`src/rtl/srl_bus_deser_if.sv`:
```
// ---------------------------------------------------------------------------
// srl_bus_deser_if : serial-in / word-out bus bundle for the SRL deserialiser
// Rev 1.0
// ---------------------------------------------------------------------------
`default_nettype none

interface srl_bus_deser_if #(
  parameter int BUS_WIDTH = 8
);
  logic                 ser_data;
  logic                 ser_valid;
  logic                 ser_start;
  logic [BUS_WIDTH-1:0] data_output;
  logic                 out_valid;
  logic                 out_ready;
  logic                 overrun;
  logic                 frame_err;
  logic                 clr_err;

  modport master (
    output ser_data, ser_valid, ser_start, out_ready, clr_err,
    input  data_output, out_valid, overrun, frame_err
  );

  modport slave (
    input  ser_data, ser_valid, ser_start, out_ready, clr_err,
    output data_output, out_valid, overrun, frame_err
  );
endinterface

`default_nettype wire

```
`src/rtl/srl_bus_deser.sv`:
```
// ---------------------------------------------------------------------------
// srl_bus_deser : framed serial-to-parallel receiver with one-word buffer
// Rev 1.0
// ---------------------------------------------------------------------------
`default_nettype none

module srl_bus_deser #(
  parameter int BUS_WIDTH = 8,
  parameter bit MSB_FIRST = 1'b1
) (
  input  wire logic      clk,
  input  wire logic      rst,
  srl_bus_deser_if.slave bus
);

  localparam int            CW     = $clog2(BUS_WIDTH + 1);
  localparam logic [CW-1:0] C_LAST = CW'(BUS_WIDTH - 1);
  localparam logic [CW-1:0] C_ONE  = CW'(1);

  typedef enum logic [0:0] {
    S_IDLE  = 1'b0,
    S_SHIFT = 1'b1
  } state_t;

  state_t               state_q;
  logic [CW-1:0]        cnt_q;
  logic [BUS_WIDTH-1:0] shreg_q;
  logic [BUS_WIDTH-1:0] shreg_d;
  logic [BUS_WIDTH-1:0] shbase;
  logic [BUS_WIDTH-1:0] data_q;
  logic                 valid_q;
  logic                 ovr_q;
  logic                 ferr_q;

  logic in_shift;
  logic complete;
  logic load;
  logic ferr_ev;
  logic ovr_ev;

  // A start bit always begins from an empty register so a restart leaves no residue.
  assign shbase = bus.ser_start ? '0 : shreg_q;

  if (MSB_FIRST) begin : g_msb_first
    assign shreg_d = {shbase[BUS_WIDTH-2:0], bus.ser_data};
  end else begin : g_lsb_first
    assign shreg_d = {bus.ser_data, shbase[BUS_WIDTH-1:1]};
  end

  always_comb begin
    in_shift = (state_q == S_SHIFT);
    complete = bus.ser_valid & ~bus.ser_start & in_shift & (cnt_q == C_LAST);
    load     = complete & (~valid_q | bus.out_ready);
    ovr_ev   = complete & valid_q & ~bus.out_ready;
    ferr_ev  = bus.ser_valid & ((~in_shift & ~bus.ser_start) | (in_shift & bus.ser_start));
  end

  always_ff @(posedge clk) begin
    if (rst) begin
      state_q <= S_IDLE;
      cnt_q   <= '0;
      shreg_q <= '0;
      data_q  <= '0;
      valid_q <= 1'b0;
      ovr_q   <= 1'b0;
      ferr_q  <= 1'b0;
    end else begin
      if (bus.ser_valid) begin
        if (bus.ser_start) begin
          shreg_q <= shreg_d;
          cnt_q   <= C_ONE;
          state_q <= S_SHIFT;
        end else if (in_shift) begin
          shreg_q <= shreg_d;
          if (cnt_q == C_LAST) begin
            cnt_q   <= '0;
            state_q <= S_IDLE;
          end else begin
            cnt_q <= cnt_q + C_ONE;
          end
        end
      end

      if (load) begin
        data_q  <= shreg_d;
        valid_q <= 1'b1;
      end else if (valid_q && bus.out_ready) begin
        valid_q <= 1'b0;
      end

      // Clear first so a simultaneous new event keeps the flag set.
      if (bus.clr_err) begin
        ovr_q  <= 1'b0;
        ferr_q <= 1'b0;
      end
      if (ovr_ev) begin
        ovr_q <= 1'b1;
      end
      if (ferr_ev) begin
        ferr_q <= 1'b1;
      end
    end
  end

  assign bus.data_output = data_q;
  assign bus.out_valid   = valid_q;
  assign bus.overrun     = ovr_q;
  assign bus.frame_err   = ferr_q;

endmodule

`default_nettype wire

```
`src/flat_wrapper.sv`:
```
// flat-port wrapper written by rule: the top's interface ports become plain ports
module srl_bus_deser_flat 
#(
  parameter int BUS_WIDTH = 8,
  parameter bit MSB_FIRST = 1'b1
)
  (clk, rst, bus_ser_data, bus_ser_valid, bus_ser_start, bus_out_ready, bus_clr_err, bus_data_output, bus_out_valid, bus_overrun, bus_frame_err);
  srl_bus_deser_if #(.BUS_WIDTH(BUS_WIDTH)) bus_i ();
  input  wire logic clk;
  input  wire logic rst;
  input wire logic [$bits(bus_i.ser_data)-1:0] bus_ser_data;
  input wire logic [$bits(bus_i.ser_valid)-1:0] bus_ser_valid;
  input wire logic [$bits(bus_i.ser_start)-1:0] bus_ser_start;
  input wire logic [$bits(bus_i.out_ready)-1:0] bus_out_ready;
  input wire logic [$bits(bus_i.clr_err)-1:0] bus_clr_err;
  output wire logic [$bits(bus_i.data_output)-1:0] bus_data_output;
  output wire logic [$bits(bus_i.out_valid)-1:0] bus_out_valid;
  output wire logic [$bits(bus_i.overrun)-1:0] bus_overrun;
  output wire logic [$bits(bus_i.frame_err)-1:0] bus_frame_err;
  assign bus_i.ser_data = bus_ser_data;
  assign bus_i.ser_valid = bus_ser_valid;
  assign bus_i.ser_start = bus_ser_start;
  assign bus_i.out_ready = bus_out_ready;
  assign bus_i.clr_err = bus_clr_err;
  assign bus_data_output = bus_i.data_output;
  assign bus_out_valid = bus_i.out_valid;
  assign bus_overrun = bus_i.overrun;
  assign bus_frame_err = bus_i.frame_err;
  srl_bus_deser #(.BUS_WIDTH(BUS_WIDTH), .MSB_FIRST(MSB_FIRST)) u_core (.clk(clk), .rst(rst), .bus(bus_i));
endmodule
```
`config.mk`:
```
export PLATFORM = ihp-sg13g2
export DESIGN_NAME = srl_bus_deser_flat
export DESIGN_NICKNAME = d
export VERILOG_FILES = /design/src/rtl/srl_bus_deser_if.sv /design/src/rtl/srl_bus_deser.sv /design/src/flat_wrapper.sv
export SDC_FILE = /design/constraint.sdc
export NUM_CORES = 1
export LEC_CHECK = 0
export ABC_AREA = 1
export BUFFER_PORTS_ARGS = -buffer_cell sg13g2_buf_4
export CORE_MARGIN = 24
export CORE_UTILIZATION = 26
export DETAILED_ROUTE_END_ITERATION = 7
export HOLD_SLACK_MARGIN = 0.12
export PLACE_DENSITY = 0.4
export REMOVE_ABC_BUFFERS = 1
export SYNTH_ARGS = -nofsm -noshare
export SYNTH_HDL_FRONTEND = slang
export SYNTH_SLANG_ARGS = --single-unit
export TNS_END_PERCENT = 5
```
`constraint.sdc`:
```
create_clock -name clk -period 1.7 [get_ports clk]
set_clock_uncertainty 0.2 [all_clocks]
set_input_delay 0.085 -clock clk [delete_from_list [all_inputs] [get_ports clk]]
set_output_delay 0.085 -clock clk [all_outputs]
set_load 0.1 [all_outputs]
```
`ihp-sg13g2_excerpts/config.mk`:
```
# Excerpt of ihp-sg13g2/config.mk
# A value set with ?= is a default, which the design's own settings replace.
export DONT_USE_CELLS += \
sg13g2_lgcp_1 \
sg13g2_sighold \
sg13g2_slgcp_1 \
sg13g2_dfrbp_2
export IO_PLACER_V ?= Metal2
export IO_PLACER_H ?= Metal3
export CORE_MARGIN ?= 17.5
export PLACE_DENSITY ?= 0.65
export MIN_ROUTING_LAYER    ?= Metal2
export MAX_ROUTING_LAYER    ?= Metal5
```
`ihp-sg13g2_excerpts/tech.lef`:
```
# Excerpt of ihp-sg13g2/lef/sg13g2_tech.lef
LAYER Metal2
  TYPE ROUTING ;
  DIRECTION VERTICAL ;
  PITCH 0.48 ;
  WIDTH 0.20 ;
END Metal2
LAYER Metal3
  TYPE ROUTING ;
  DIRECTION HORIZONTAL ;
  PITCH 0.42 ;
  WIDTH 0.20 ;
END Metal3
LAYER Metal4
  TYPE ROUTING ;
  DIRECTION VERTICAL ;
  PITCH 0.48 ;
  WIDTH 0.20 ;
END Metal4
LAYER Metal5
  TYPE ROUTING ;
  DIRECTION HORIZONTAL ;
  PITCH 0.42 ;
  WIDTH 0.20 ;
END Metal5
# Excerpt of ihp-sg13g2/lef/sg13g2_stdcell.lef
SITE CoreSite
  CLASS CORE ;
  SIZE 0.48 BY 3.78 ;
END CoreSite
```
`ihp-sg13g2_excerpts/setRC.tcl`:
```
# Excerpt of ihp-sg13g2/setRC.tcl
# Resistance in kohm and capacitance in pF, per um of wire. Final timing uses extracted values instead.
set_layer_rc -layer Metal2 -resistance 2.53519E-03 -capacitance 1.69121E-04
set_layer_rc -layer Metal3 -resistance 1.54329E-03 -capacitance 1.82832E-04
set_layer_rc -layer Metal4 -resistance 6.31424E-04 -capacitance 1.66454E-04
set_layer_rc -layer Metal5 -resistance 6.84051E-04 -capacitance 8.57431E-05
set_wire_rc -signal -resistance 2.07259E-03 -capacitance 1.73072E-04
set_wire_rc -clock -resistance 2.48603E-03 -capacitance 1.44812E-04
```
`ihp-sg13g2_excerpts/cells.lib`:
```
/* An excerpt, not the whole library; the values are those that the flow read. It holds, for a
   selection of cell families, the type with the most instances after synthesis of run 1. It also
   covers part of the worst setup path after synthesis of run 1. Some of that path's arcs have their
   delay table, with only the index points near the path's slews and loads. Other cells, attributes
   and tables are omitted. */
/* ihp-sg13g2/lib/sg13g2_stdcell_typ_1p20V_25C.lib */
library (sg13g2_stdcell_typ_1p20V_25C) {
  delay_model : table_lookup;
  capacitive_load_unit (1,pf);
  leakage_power_unit : "1pW";
  time_unit : "1ns";
  voltage_unit : "1V";
  input_threshold_pct_fall : 50;
  input_threshold_pct_rise : 50;
  nom_temperature : 25;
  nom_voltage : 1.2;
  output_threshold_pct_fall : 50;
  output_threshold_pct_rise : 50;
  slew_lower_threshold_pct_fall : 20;
  slew_lower_threshold_pct_rise : 20;
  slew_upper_threshold_pct_fall : 80;
  slew_upper_threshold_pct_rise : 80;
  operating_conditions (sg13g2_stdcell_typ_1p20V_25C) {
    process : 1;
    temperature : 25;
    voltage : 1.2;
  }
  lu_table_template (TIMING_DELAY_7x7ds1) {
    variable_1 : input_net_transition;
    variable_2 : total_output_net_capacitance;
  }
  cell (sg13g2_a21oi_1) {
    area : 9.072;
    cell_leakage_power : 114.477;
    pin (Y) {
      direction : "output";
      function : "!((A1*A2)+B1)";
      max_capacitance : 0.3;
      timing () {
        related_pin : "A1";
        timing_sense : negative_unate;
        timing_type : combinational;
        cell_rise (TIMING_DELAY_7x7ds1) {
          index_1 ("0.0186, 0.0966");
          index_2 ("0.001, 0.0234, 0.039");
          values ( \
            "0.0469102, 0.178703, 0.268736", \
            "0.0726478, 0.211162, 0.301619" \
          );
        }
      }
    }
    pin (A1) {
      direction : "input";
      capacitance : 0.00301392;
    }
    pin (A2) {
      direction : "input";
      capacitance : 0.00304949;
    }
    pin (B1) {
      direction : "input";
      capacitance : 0.00287829;
    }
  }
  cell (sg13g2_buf_1) {
    area : 7.2576;
    pin (X) {
      direction : "output";
      function : "A";
      max_capacitance : 0.3;
      timing () {
        related_pin : "A";
        timing_sense : positive_unate;
        timing_type : combinational;
        cell_fall (TIMING_DELAY_7x7ds1) {
          index_1 ("0.0186, 0.0966");
          index_2 ("0.0234, 0.039, 0.0648");
          values ( \
            "0.107891, 0.142774, 0.200168", \
            "0.142136, 0.177085, 0.234525" \
          );
        }
      }
    }
    pin (A) {
      direction : "input";
      capacitance : 0.00226339;
    }
  }
  cell (sg13g2_dfrbpq_1) {
    area : 48.9888;
    cell_leakage_power : 510.516;
    pin (Q) {
      direction : "output";
      function : "IQ";
      max_capacitance : 0.3;
      timing () {
        related_pin : "CLK";
        timing_sense : non_unate;
        timing_type : rising_edge;
        cell_rise (TIMING_DELAY_7x7ds1) {
          index_1 ("0.0186, 0.0966, 0.174");
          index_2 ("0.0648, 0.108");
          values ( \
            "0.336742, 0.456284", \
            "0.374646, 0.494267", \
            "0.400172, 0.519756" \
          );
        }
      }
    }
    pin (CLK) {
      direction : "input";
      capacitance : 0.00276968;
    }
    pin (D) {
      direction : "input";
      capacitance : 0.00141962;
    }
    pin (RESET_B) {
      direction : "input";
      capacitance : 0.00508666;
    }
    ff (IQ,IQN) {
      clear : "RESET_B'";
      clocked_on : "CLK";
      next_state : "D";
    }
  }
  cell (sg13g2_nand2_1) {
    area : 7.2576;
    cell_leakage_power : 81.2456;
    pin (Y) {
      direction : "output";
      function : "!(A*B)";
      max_capacitance : 0.3;
    }
    pin (A) {
      direction : "input";
      capacitance : 0.00288593;
    }
    pin (B) {
      direction : "input";
      capacitance : 0.00297812;
    }
  }
  cell (sg13g2_nand2b_1) {
    area : 9.072;
    pin (Y) {
      direction : "output";
      function : "!(!A_N*B)";
      max_capacitance : 0.3;
      timing () {
        related_pin : "B";
        timing_sense : negative_unate;
        timing_type : combinational;
        cell_fall (TIMING_DELAY_7x7ds1) {
          index_1 ("0.3294, 0.6408");
          index_2 ("0.001, 0.0234");
          values ( \
            "0.0940075, 0.24977", \
            "0.118875, 0.329258" \
          );
        }
      }
    }
    pin (A_N) {
      direction : "input";
      capacitance : 0.00224218;
    }
    pin (B) {
      direction : "input";
      capacitance : 0.00302537;
    }
  }
  cell (sg13g2_nand3b_1) {
    area : 12.7008;
    pin (Y) {
      direction : "output";
      function : "!(!A_N*B*C)";
      max_capacitance : 0.3;
      timing () {
        related_pin : "A_N";
        timing_sense : positive_unate;
        timing_type : combinational;
        cell_fall (TIMING_DELAY_7x7ds1) {
          index_1 ("0.0186, 0.0966");
          index_2 ("0.001, 0.0234");
          values ( \
            "0.0761481, 0.214057", \
            "0.107709, 0.245637" \
          );
        }
      }
    }
    pin (A_N) {
      direction : "input";
      capacitance : 0.00222256;
    }
    pin (B) {
      direction : "input";
      capacitance : 0.00297309;
    }
    pin (C) {
      direction : "input";
      capacitance : 0.00298984;
    }
  }
}
```
# After elaboration in Yosys (flattened, before gate mapping)
# Index checks and enable logic that the tools add are counted.
# totals
reg_bits	23
elab_cells	44
# op_classes
addsub	1
eq_ne	1
muxes	14
bitwise_logic	15
n_reduce_logical	6
# op_table
op	n
$mux W7	3
$mux W4	3
$and A1 B1 Y1	9
$mux W1	8
$reduce_bool A2 Y1	4
$add A4 B1 Y4 const B	1
$eq A4 B3 Y1 const B	1
$not A1 Y1	4
$or A1 B1 Y1	2
$reduce_and A2 Y1	1
$logic_and A1 B1 Y1	1

# Depth between registers and ports, before layout
# Gate-level depths: netlist of run 1.
# depth
ltp_word	7
depth_mapped	6
mapped_depth_nobuf	5

# Worst setup path before layout of run 1
# Ideal clock, no wire load.
# synth_timing
path_type	register to register
startpoint	reg u_core.valid_q, in the netlist u_core.bus.out_valid
endpoint	reg u_core.ovr_q, in the netlist u_core.bus.overrun
setup_time_ns	0.126
t_arrival_ns	0.900
required_ns	1.374
slack_ns	0.474
stages_incl_launch_ff	5
n_path_buf	1
synth_period_minus_slack_ns	1.226
cell_sequence	dfrbpq_1 > nand2b_1 > buf_1 > nand3b_1 > a21oi_1
# synth_between
elab_chain_cells	3
elab_cells_between_ends	4
# synth_lines
item	line_no	text
start: declaration	srl_bus_deser.sv:31	logic valid_q;
start signal: assignment	srl_bus_deser.sv:64	valid_q <= 1'b0;
start signal: assignment	srl_bus_deser.sv:86	valid_q <= 1'b1;
start signal: assignment	srl_bus_deser.sv:88	valid_q <= 1'b0;
$and A1 B1 Y1 (*) (2 in a row)	srl_bus_deser.sv:54	ovr_ev = complete & valid_q & ~bus.out_ready;
$mux W1 / $reduce_bool A2 Y1 (equally long branches)	n/a	
end signal: assignment	srl_bus_deser.sv:65	ovr_q <= 1'b0;
end signal: assignment	srl_bus_deser.sv:93	ovr_q <= 1'b0;
end signal: assignment	srl_bus_deser.sv:97	ovr_q <= 1'b1;
end: declaration	srl_bus_deser.sv:32	logic ovr_q;
# Every way passes the cells marked *; elsewhere a longest branch is shown, timed or not.
# A chain may end at the register's enable or synchronous reset.

# Worst setup path in the final report of run 1
# layout_timing
startpoint	in bus_ser_valid
endpoint	reg u_core.ferr_q, in the netlist u_core.bus.frame_err
# layout_between
elab_chain_cells	2
elab_cells_between_ends	3
# layout_lines
item	line_no	text
start: declaration	flat_wrapper.sv:12	input wire logic [$bits(bus_i.ser_valid)-1:0] bus_ser_valid;
$and A1 B1 Y1 (*)	srl_bus_deser.sv:55	ferr_ev = bus.ser_valid & ((~in_shift & ~bus.ser_start) | (in_shift & bus.ser_start));
$mux W1 / $reduce_bool A2 Y1 (equally long branches)	n/a	
end signal: assignment	srl_bus_deser.sv:66	ferr_q <= 1'b0;
end signal: assignment	srl_bus_deser.sv:94	ferr_q <= 1'b0;
end signal: assignment	srl_bus_deser.sv:100	ferr_q <= 1'b1;
end: declaration	srl_bus_deser.sv:33	logic ferr_q;
# Marked as above.

# The excerpt's cells in the synthesized netlist of run 1
# synth_cell_usage
lib_cell	n	area_um2
nand2_1	24	174.2
dfrbpq_1	23	1126.7
a21oi_1	9	81.6
buf_1	3	21.8
nand2b_1	2	18.1
nand3b_1	1	12.7
types not in the excerpt (18)	60	629.4
total	122	2064.6

# Slew, load and delay along the worst setup path after synthesis of run 1
# Ideal clock, no wire load.
# synth_launch
path_type	register to register
launch_clock_arrival_ns	0.0000
# synth_path_arcs
lib_cell	arc	edge_in_out	input_slew_ns	fanout	load_pF	arc_delay_ns
dfrbpq_1	CLK to Q	rise to rise	0.0000	2	0.1031	0.4338
nand2b_1	B to Y	rise to fall	0.4228	2	0.0051	0.1329
buf_1	A to X	fall to fall	0.0909	10	0.0285	0.1511
nand3b_1	A_N to Y	fall to fall	0.0955	1	0.0030	0.1198
a21oi_1	A1 to Y	fall to rise	0.0581	1	0.0014	0.0624
# synth_capture
t_arrival_ns	0.9000
required_ns	1.3736
slack_ns	0.4736

==> results of run 1 <==
-- synthesized netlist by cell type, drive strengths merged --
cell type	number
tiehi	1
dfrbpq	23
nand2b	10
nand3	2
nor2b	9
o21ai	3
inv	8
a22oi	6
nor2	9
buf	6
nand4	8
nor3	2
a21oi	9
nand2	25
nand3b	1
-- sequential cells by signal, summed over array words and instances, names as in the netlist --
register and cells:
u_core.bus.overrun 1, u_core.bus.frame_err 1, u_core.bus.out_valid 1, u_core.bus.data_output 8, u_core.shreg_q 7, u_core.cnt_q 4
u_core.in_shift 1
-- critical path, stage by stage --
cell and delay (ns):
dlygate4sd3_1 0.35, buf_4 0.10, nand3_1 0.07, dlygate4sd3_1 0.39, a21oi_1 0.06, dlygate4sd3_1 0.37
-- cell families (layout without fill, tap and decap cells) --
kind of cell	Yosys count	after routing
simple gates	66	66
flops	23	23
compound gates	18	18
buf+inv	14	54
other cells	1	23
-- power by group through the flow --
stage	registers [mW]	clock network (mW)	logic [mW]
CTS	0.743	0.239	0.0676
floorplan	0.757	0	0.0251
global placement	0.753	0	0.0516
finish	0.743	0.225	0.0669
detailed placement	0.753	0	0.0521
global route	0.742	0.262	0.0747
-- per-stage QoR --
stage          utilization, %  area (um2)  worst slack [ns]  power (mW)  cells
2_1_floorplan               -        2160             0.169       0.782    138
3_3_place_gp             33.4        2470             0.408       0.804    164
3_5_place_dp             33.4        2470             0.402       0.805    164
4_1_cts                  37.6        2770             0.149        1.05    184
5_1_grt                  37.6        2770             0.104        1.08    184
6_report                 37.6        2770             0.147        1.04    184
-- final timing paths --
path                                             to  slack [ns]                      startpoint
setup / recovery  u_core.bus.frame_err$_SDFFE_PP0P_        0.15                   bus_ser_valid
hold / removal       u_core.shreg_q[0]$_SDFFE_PP0P_        0.13  u_core.shreg_q[0]$_SDFFE_PP0P_
setup reg to reg  u_core.bus.frame_err$_SDFFE_PP0P_        0.19    u_core.in_shift$_SDFFE_PP0P_
hold reg to reg      u_core.shreg_q[0]$_SDFFE_PP0P_        0.13  u_core.shreg_q[0]$_SDFFE_PP0P_
-- area by class of cell --
class / instances / area share (%)
Clock buffer: 5 / 2.62
Clock inverter: 1 / 0.196
Inverter: 8 / 1.64
Multi-Input combinational cell: 84 / 29.4
Sequential cell: 23 / 40.6
Tie cell: 23 / 6.02
Timing Repair Buffer: 40 / 19.5
-- routing by layer --
metal	wire, um	vias up
Metal4	26	0
Metal3	1720	8
Metal5	0	-
Metal1	-	521
Metal2	1870	414
-- what timing repair did --
action / in CTS / in global routing
hold buffers: 14 / 0
setup buffers: 0 / 0
gates resized for setup: 0 / 0
hold endpoints to repair: 18 / 0
==> results.py, run 1 <==
metrics = {
    "die": {
        "pin_count": 18,
        "rows": 22,
        "core-area_um2": 7380,
        "fp.dieW_um": 137,
        "num_tap_cells": 0,
        "die_area_um2": 18800,
        "die_h_um": 137,
        "initial_core_util_pct": 28.0,
    },
    "timing": {
        "max_freq_ghz": 0.644,
        "fanout_violations": 0,
        "slew_violations": 0,
        "tightestPinTransition_ns": 0.175,
        "tns_ns": 0,
        "finalHoldViolCount": 0,
        "post-route-min-period_ns": 1.55,
        "fin_crit_sh_pct": 91.4,
        "setup_viol": 0,
        "rsz0062_at_grt": "no",
        "slew_headroom_pct": 93.0,
        "hold_ws_ns": 0.125,
    },
    "worst_hold_path": {
        "hold_path_class": "flop to flop",
        "min_path_cells": 2,
    },
    "synthesis": {
        "yosysTopAreaCellShare_pct": 54.6,
        "netlist_area_um2": 2060,
        "syn_inst": 122,
        "synthTopCellsByArea": "dfrbpq_1, nand2_1, nand2b_2, nor2b_2, nand4_1",
        "synth.distinct_cells": 24,
        "ys_seq_area_share_pct": 54.6,
        "synth_compound_area_share_pct": 8.43,
        "yosysTopAreaCell": "dfrbpq_1",
        "synth_comb_area_leader": "simple AND/OR/NAND/NOR gates",
        "muxShareOfSynthArea_pct": 0,
        "synth_seq_cells": 23,
        "syn_area_per_cell_um2": 16.9,
        "yosysWarnings": 1,
        "synth-simple-area-share_pct": 31.1,
        "synth_xor_area_share_pct": 0,
    },
    "power_and_ir_drop": {
        "intPower_mw": 0.880,
        "peakVddDrop_v": 0.00643,
        "p_sw_mw": 0.155,
        "pwr-share-clk_pct": 21.7,
        "p_sw_share_pct": 15.0,
        "p_per_area_nw_per_um2": 373,
        "combPwrFrac_pct": 6.5,
        "leakage_nw": 302,
        "pwr-share-seq_pct": 71.8,
    },
    "clocking": {
        "cts_buffers": 5,
        "clock_sinks": 23,
        "cts_max_level": 2,
        "clock_path_buffers": 2,
        "clock_latency_ns": 0.19,
        "cts.clk_slew.worst_paths_ns": 0.04,
        "cts_tree": "done",
        "cts.root.buffer_cell": "buf_4",
    },
    "layout": {
        "multi_input_comb_area_um2": 816,
        "seq_area_um2": 1130,
        "fillers": 483,
        "drive_above_1_share_pct": 22.8,
        "syn2layout_area_growth_pct": 34.4,
        "nets": 192,
        "diodes": 0,
        "layout_common_cells": "nand2_1, dfrbpq_1, tiehi, buf_4, dlygate4sd3_1",
        "final_common_cell": "nand2_1",
    },
    "run_status": {
        "status": "finished, final reports clean",
    },
    "placement": {
        "dp_hpwl_um": 2820,
        "gp_congestion": 0.471,
        "port_buffers": 17,
    },
    "global_route": {
        "grtUsagemetal3_pct": 5.00,
        "antenna_found_initial": 0,
        "metal2_usage_pct": 6.37,
        "grt_max_degree": 9,
        "first_global_vias": 1003,
        "busiest_layer": "Metal2",
        "grt_pass1_wl_um": 5970,
        "grt_usage_pct": 2.81,
        "metal4_usage_pct": 0,
        "gr-total-overflow": 0,
    },
    "critical_path": {
        "reg2reg_depth": 5,
        "cp-end-kind": "flop",
        "critPathLaunchType": "input pin",
        "worstPathMaxFanout": 4,
        "critPathKind": "input pin to flop",
        "critPathArrivalTime_ns": 1.43,
        "cp.required_ns": 1.57,
    },
    "routing": {
        "vias": 943,
        "drtPass1Iterations": 4,
        "post-route-drc-count": 0,
        "route.final.wire_length_um": 3620,
        "ant_nets": 0,
        "drtIter0Drc": 46,
        "avgViaCountPerCell": 5.13,
        "wl_per_cell_um": 19.7,
    },
    "job": {
        "cap_violations": 0,
    },
}
No activity file was read; power rests on OpenSTA's default activity.
==> run 2: changes to the inputs <==
--- a/config.mk
+++ b/config.mk
@@ -9,6 +9,7 @@
 export BUFFER_PORTS_ARGS = -buffer_cell sg13g2_buf_4
 export CORE_MARGIN = 24
 export CORE_UTILIZATION = 26
+export CTS_BUF_LIST = sg13g2_buf_8
 export DETAILED_ROUTE_END_ITERATION = 7
 export HOLD_SLACK_MARGIN = 0.12
 export PLACE_DENSITY = 0.4
==> run 2 against run 1 <==
Wire length about the same; global-route usage about the same; clock power increased by 56%; sequential cell count unchanged; count of clock-buffer cells in the layout unchanged; worst setup slack got worse by 0.052 ns; critical path depth unchanged; final cell count unchanged.
==> results.py, run 2 (synthesis gave the netlist of run 1 again) <==
metrics = {
    "layout": {
        "layout_common_cells": "nand2_1, dfrbpq_1, tiehi, buf_4, dlygate4sd3_1",
        "fillers": 477,
        "nets": 192,
        "syn2layout_area_growth_pct": 36.6,
        "largest_reg_flops": 8,
        "drive_above_1_share_pct": 22.8,
        "final_common_cell": "nand2_1",
        "diodes": 0,
    },
    "clocking": {
        "cts_buffers": 5,
        "cts.clk_slew.worst_paths_ns": 0.03,
        "clock_path_buffers": 2,
        "cts_tree": "done",
        "cts.root.buffer_cell": "buf_8",
        "cts_max_level": 2,
        "cts.repair.resized": 0,
        "clock_latency_ns": 0.14,
        "clock_sinks": 23,
    },
    "routing": {
        "drtPass1Iterations": 3,
        "vias": 916,
        "wl_per_cell_um": 19.7,
        "ant_nets": 0,
        "route.final.wire_length_um": 3620,
        "post-route-drc-count": 0,
        "drtIter0Drc": 35,
        "avgViaCountPerCell": 4.98,
    },
    "global_route": {
        "first_global_vias": 1008,
        "grt_pass1_wl_um": 5950,
        "grt_max_degree": 9,
        "grt_usage_pct": 2.78,
        "antenna_found_initial": 0,
        "gr-total-overflow": 0,
    },
    "timing": {
        "tightestPinTransition_ns": 0.178,
        "slew_headroom_pct": 92.9,
        "setup_viol": 0,
        "post-route-min-period_ns": 1.61,
        "fanout_violations": 0,
        "rsz0062_at_grt": "no",
        "max_freq_ghz": 0.623,
        "tns_ns": 0,
        "fin_crit_sh_pct": 94.5,
        "finalHoldViolCount": 0,
        "slew_violations": 0,
    },
    "die": {
        "die_h_um": 137,
        "initial_core_util_pct": 28.0,
        "fp.dieW_um": 137,
        "rows": 22,
        "num_tap_cells": 0,
        "core-area_um2": 7380,
        "die_area_um2": 18800,
        "pin_count": 18,
    },
    "worst_hold_path": {
        "min_path_cells": 2,
        "hold_path_class": "flop to flop",
        "worstHoldEndpoint": "u_core.shreg_q[0]$_SDFFE_PP0P_",
        "min_from": "u_core.shreg_q[0]$_SDFFE_PP0P_",
    },
    "critical_path": {
        "critPathKind": "input pin to flop",
        "r2r_slack_ns": 0.19,
        "cp.required_ns": 1.52,
        "cpMaxStageDelayCell": "dlygate4sd3_1",
        "cp-end-kind": "flop",
        "critPathArrivalTime_ns": 1.43,
        "rr_endpoint": "u_core.bus.frame_err$_SDFFE_PP0P_",
        "reg2reg_depth": 5,
        "critPathLaunchType": "input pin",
        "worstPathMaxFanout": 4,
        "crit_chain": "dlygate4sd3_1 > buf_4 > nand3_1 > dlygate4sd3_1 > a21oi_1 > dlygate4sd3_1",
        "crit_path_frequent_cell": "dlygate4sd3_1",
        "rr_startpoint": "u_core.in_shift$_SDFFE_PP0P_",
        "slowest_delay_ns": 0.39,
    },
    "job": {
        "cap_violations": 0,
    },
    "run_status": {
        "status": "finished, final reports clean",
    },
    "placement": {
        "port_buffers": 17,
        "gp_congestion": 0.471,
        "dp_hpwl_um": 2820,
    },
    "power_and_ir_drop": {
        "p_per_area_nw_per_um2": 412,
        "peakVddDrop_v": 0.00757,
        "leakage_nw": 301,
        "finalPower_mw": 1.16,
    },
}
[run 2: where the power goes]
| part | total, mW | internal (mW) | switching, mW |
|---|---|---|---|
| Sequential | 0.747 | 0.742 | 0.00417 |
| Combinational | 0.0669 | 0.0304 | 0.0365 |
| Clock | 0.350 | 0.218 | 0.131 |
| Total | 1.16 | 0.991 | 0.171 |
[run 2: area by class of cell]
class,count,area (um2),share of cell area (%)
clock buffers,5,118,4.18
clock inverters,1,5.44,0.193
inverters,8,45.4,1.61
multi-input cells,84,816,29.0
flip-flops and latches,23,1130,40.0
tie cells,23,167,5.92
repair buffers,40,541,19.2
[run 2: stage by stage]
stage / utilization [%] / setup slack, ns / area (um2) / cells / hold slack, ns
finish: 38.2 / 0.0942 / 2820 / 184 / 0.118
global route: 38.2 / 0.0417 / 2820 / 184 / 0.141
CTS: 38.2 / 0.0964 / 2820 / 184 / 0.121
detailed placement: 33.4 / 0.402 / 2470 / 164 / 0.0312
global placement: 33.4 / 0.408 / 2470 / 164 / 0.0305
floorplan: - / 0.169 / 2160 / 138 / -0.0623
[run 2: worst max-delay path by stage]
stage                                           start                                      to
CTS                                     bus_ser_valid       u_core.bus.frame_err$_SDFFE_PP0P_
finish                                  bus_ser_valid       u_core.bus.frame_err$_SDFFE_PP0P_
detailed placement       u_core.cnt_q[0]$_SDFFE_PP0P_  u_core.bus.data_output[5]$_SDFFE_PP0P_
global route                            bus_ser_valid       u_core.bus.frame_err$_SDFFE_PP0P_
global placement         u_core.cnt_q[0]$_SDFFE_PP0P_  u_core.bus.data_output[5]$_SDFFE_PP0P_
floorplan           u_core.bus.out_valid$_SDFFE_PP0P_  u_core.bus.data_output[0]$_SDFFE_PP0P_
[run 2: repair_timing]
action	in CTS	in global routing
hold buffers	14	0
setup buffers	0	0
endpoints found under the hold margin	16	0
[run 2: layer usage]
metal | up-vias | wire length [um] | track usage (%)
Metal4 | 0 | 0 | 0
Metal5 | - | 0 | 0
Metal2 | 393 | 1900 | 6.28
Metal1 | 523 | - | -
Metal3 | 0 | 1720 | 4.95
[run 2: critical path: cells and delay by family]
| family | cells | cell delay, ns |
|---|---|---|
| buffers and inverters | 4 | 1.21 |
| AO/OA/AOI/OAI | 1 | 0.06 |
| AND/OR/NAND/NOR | 1 | 0.07 |
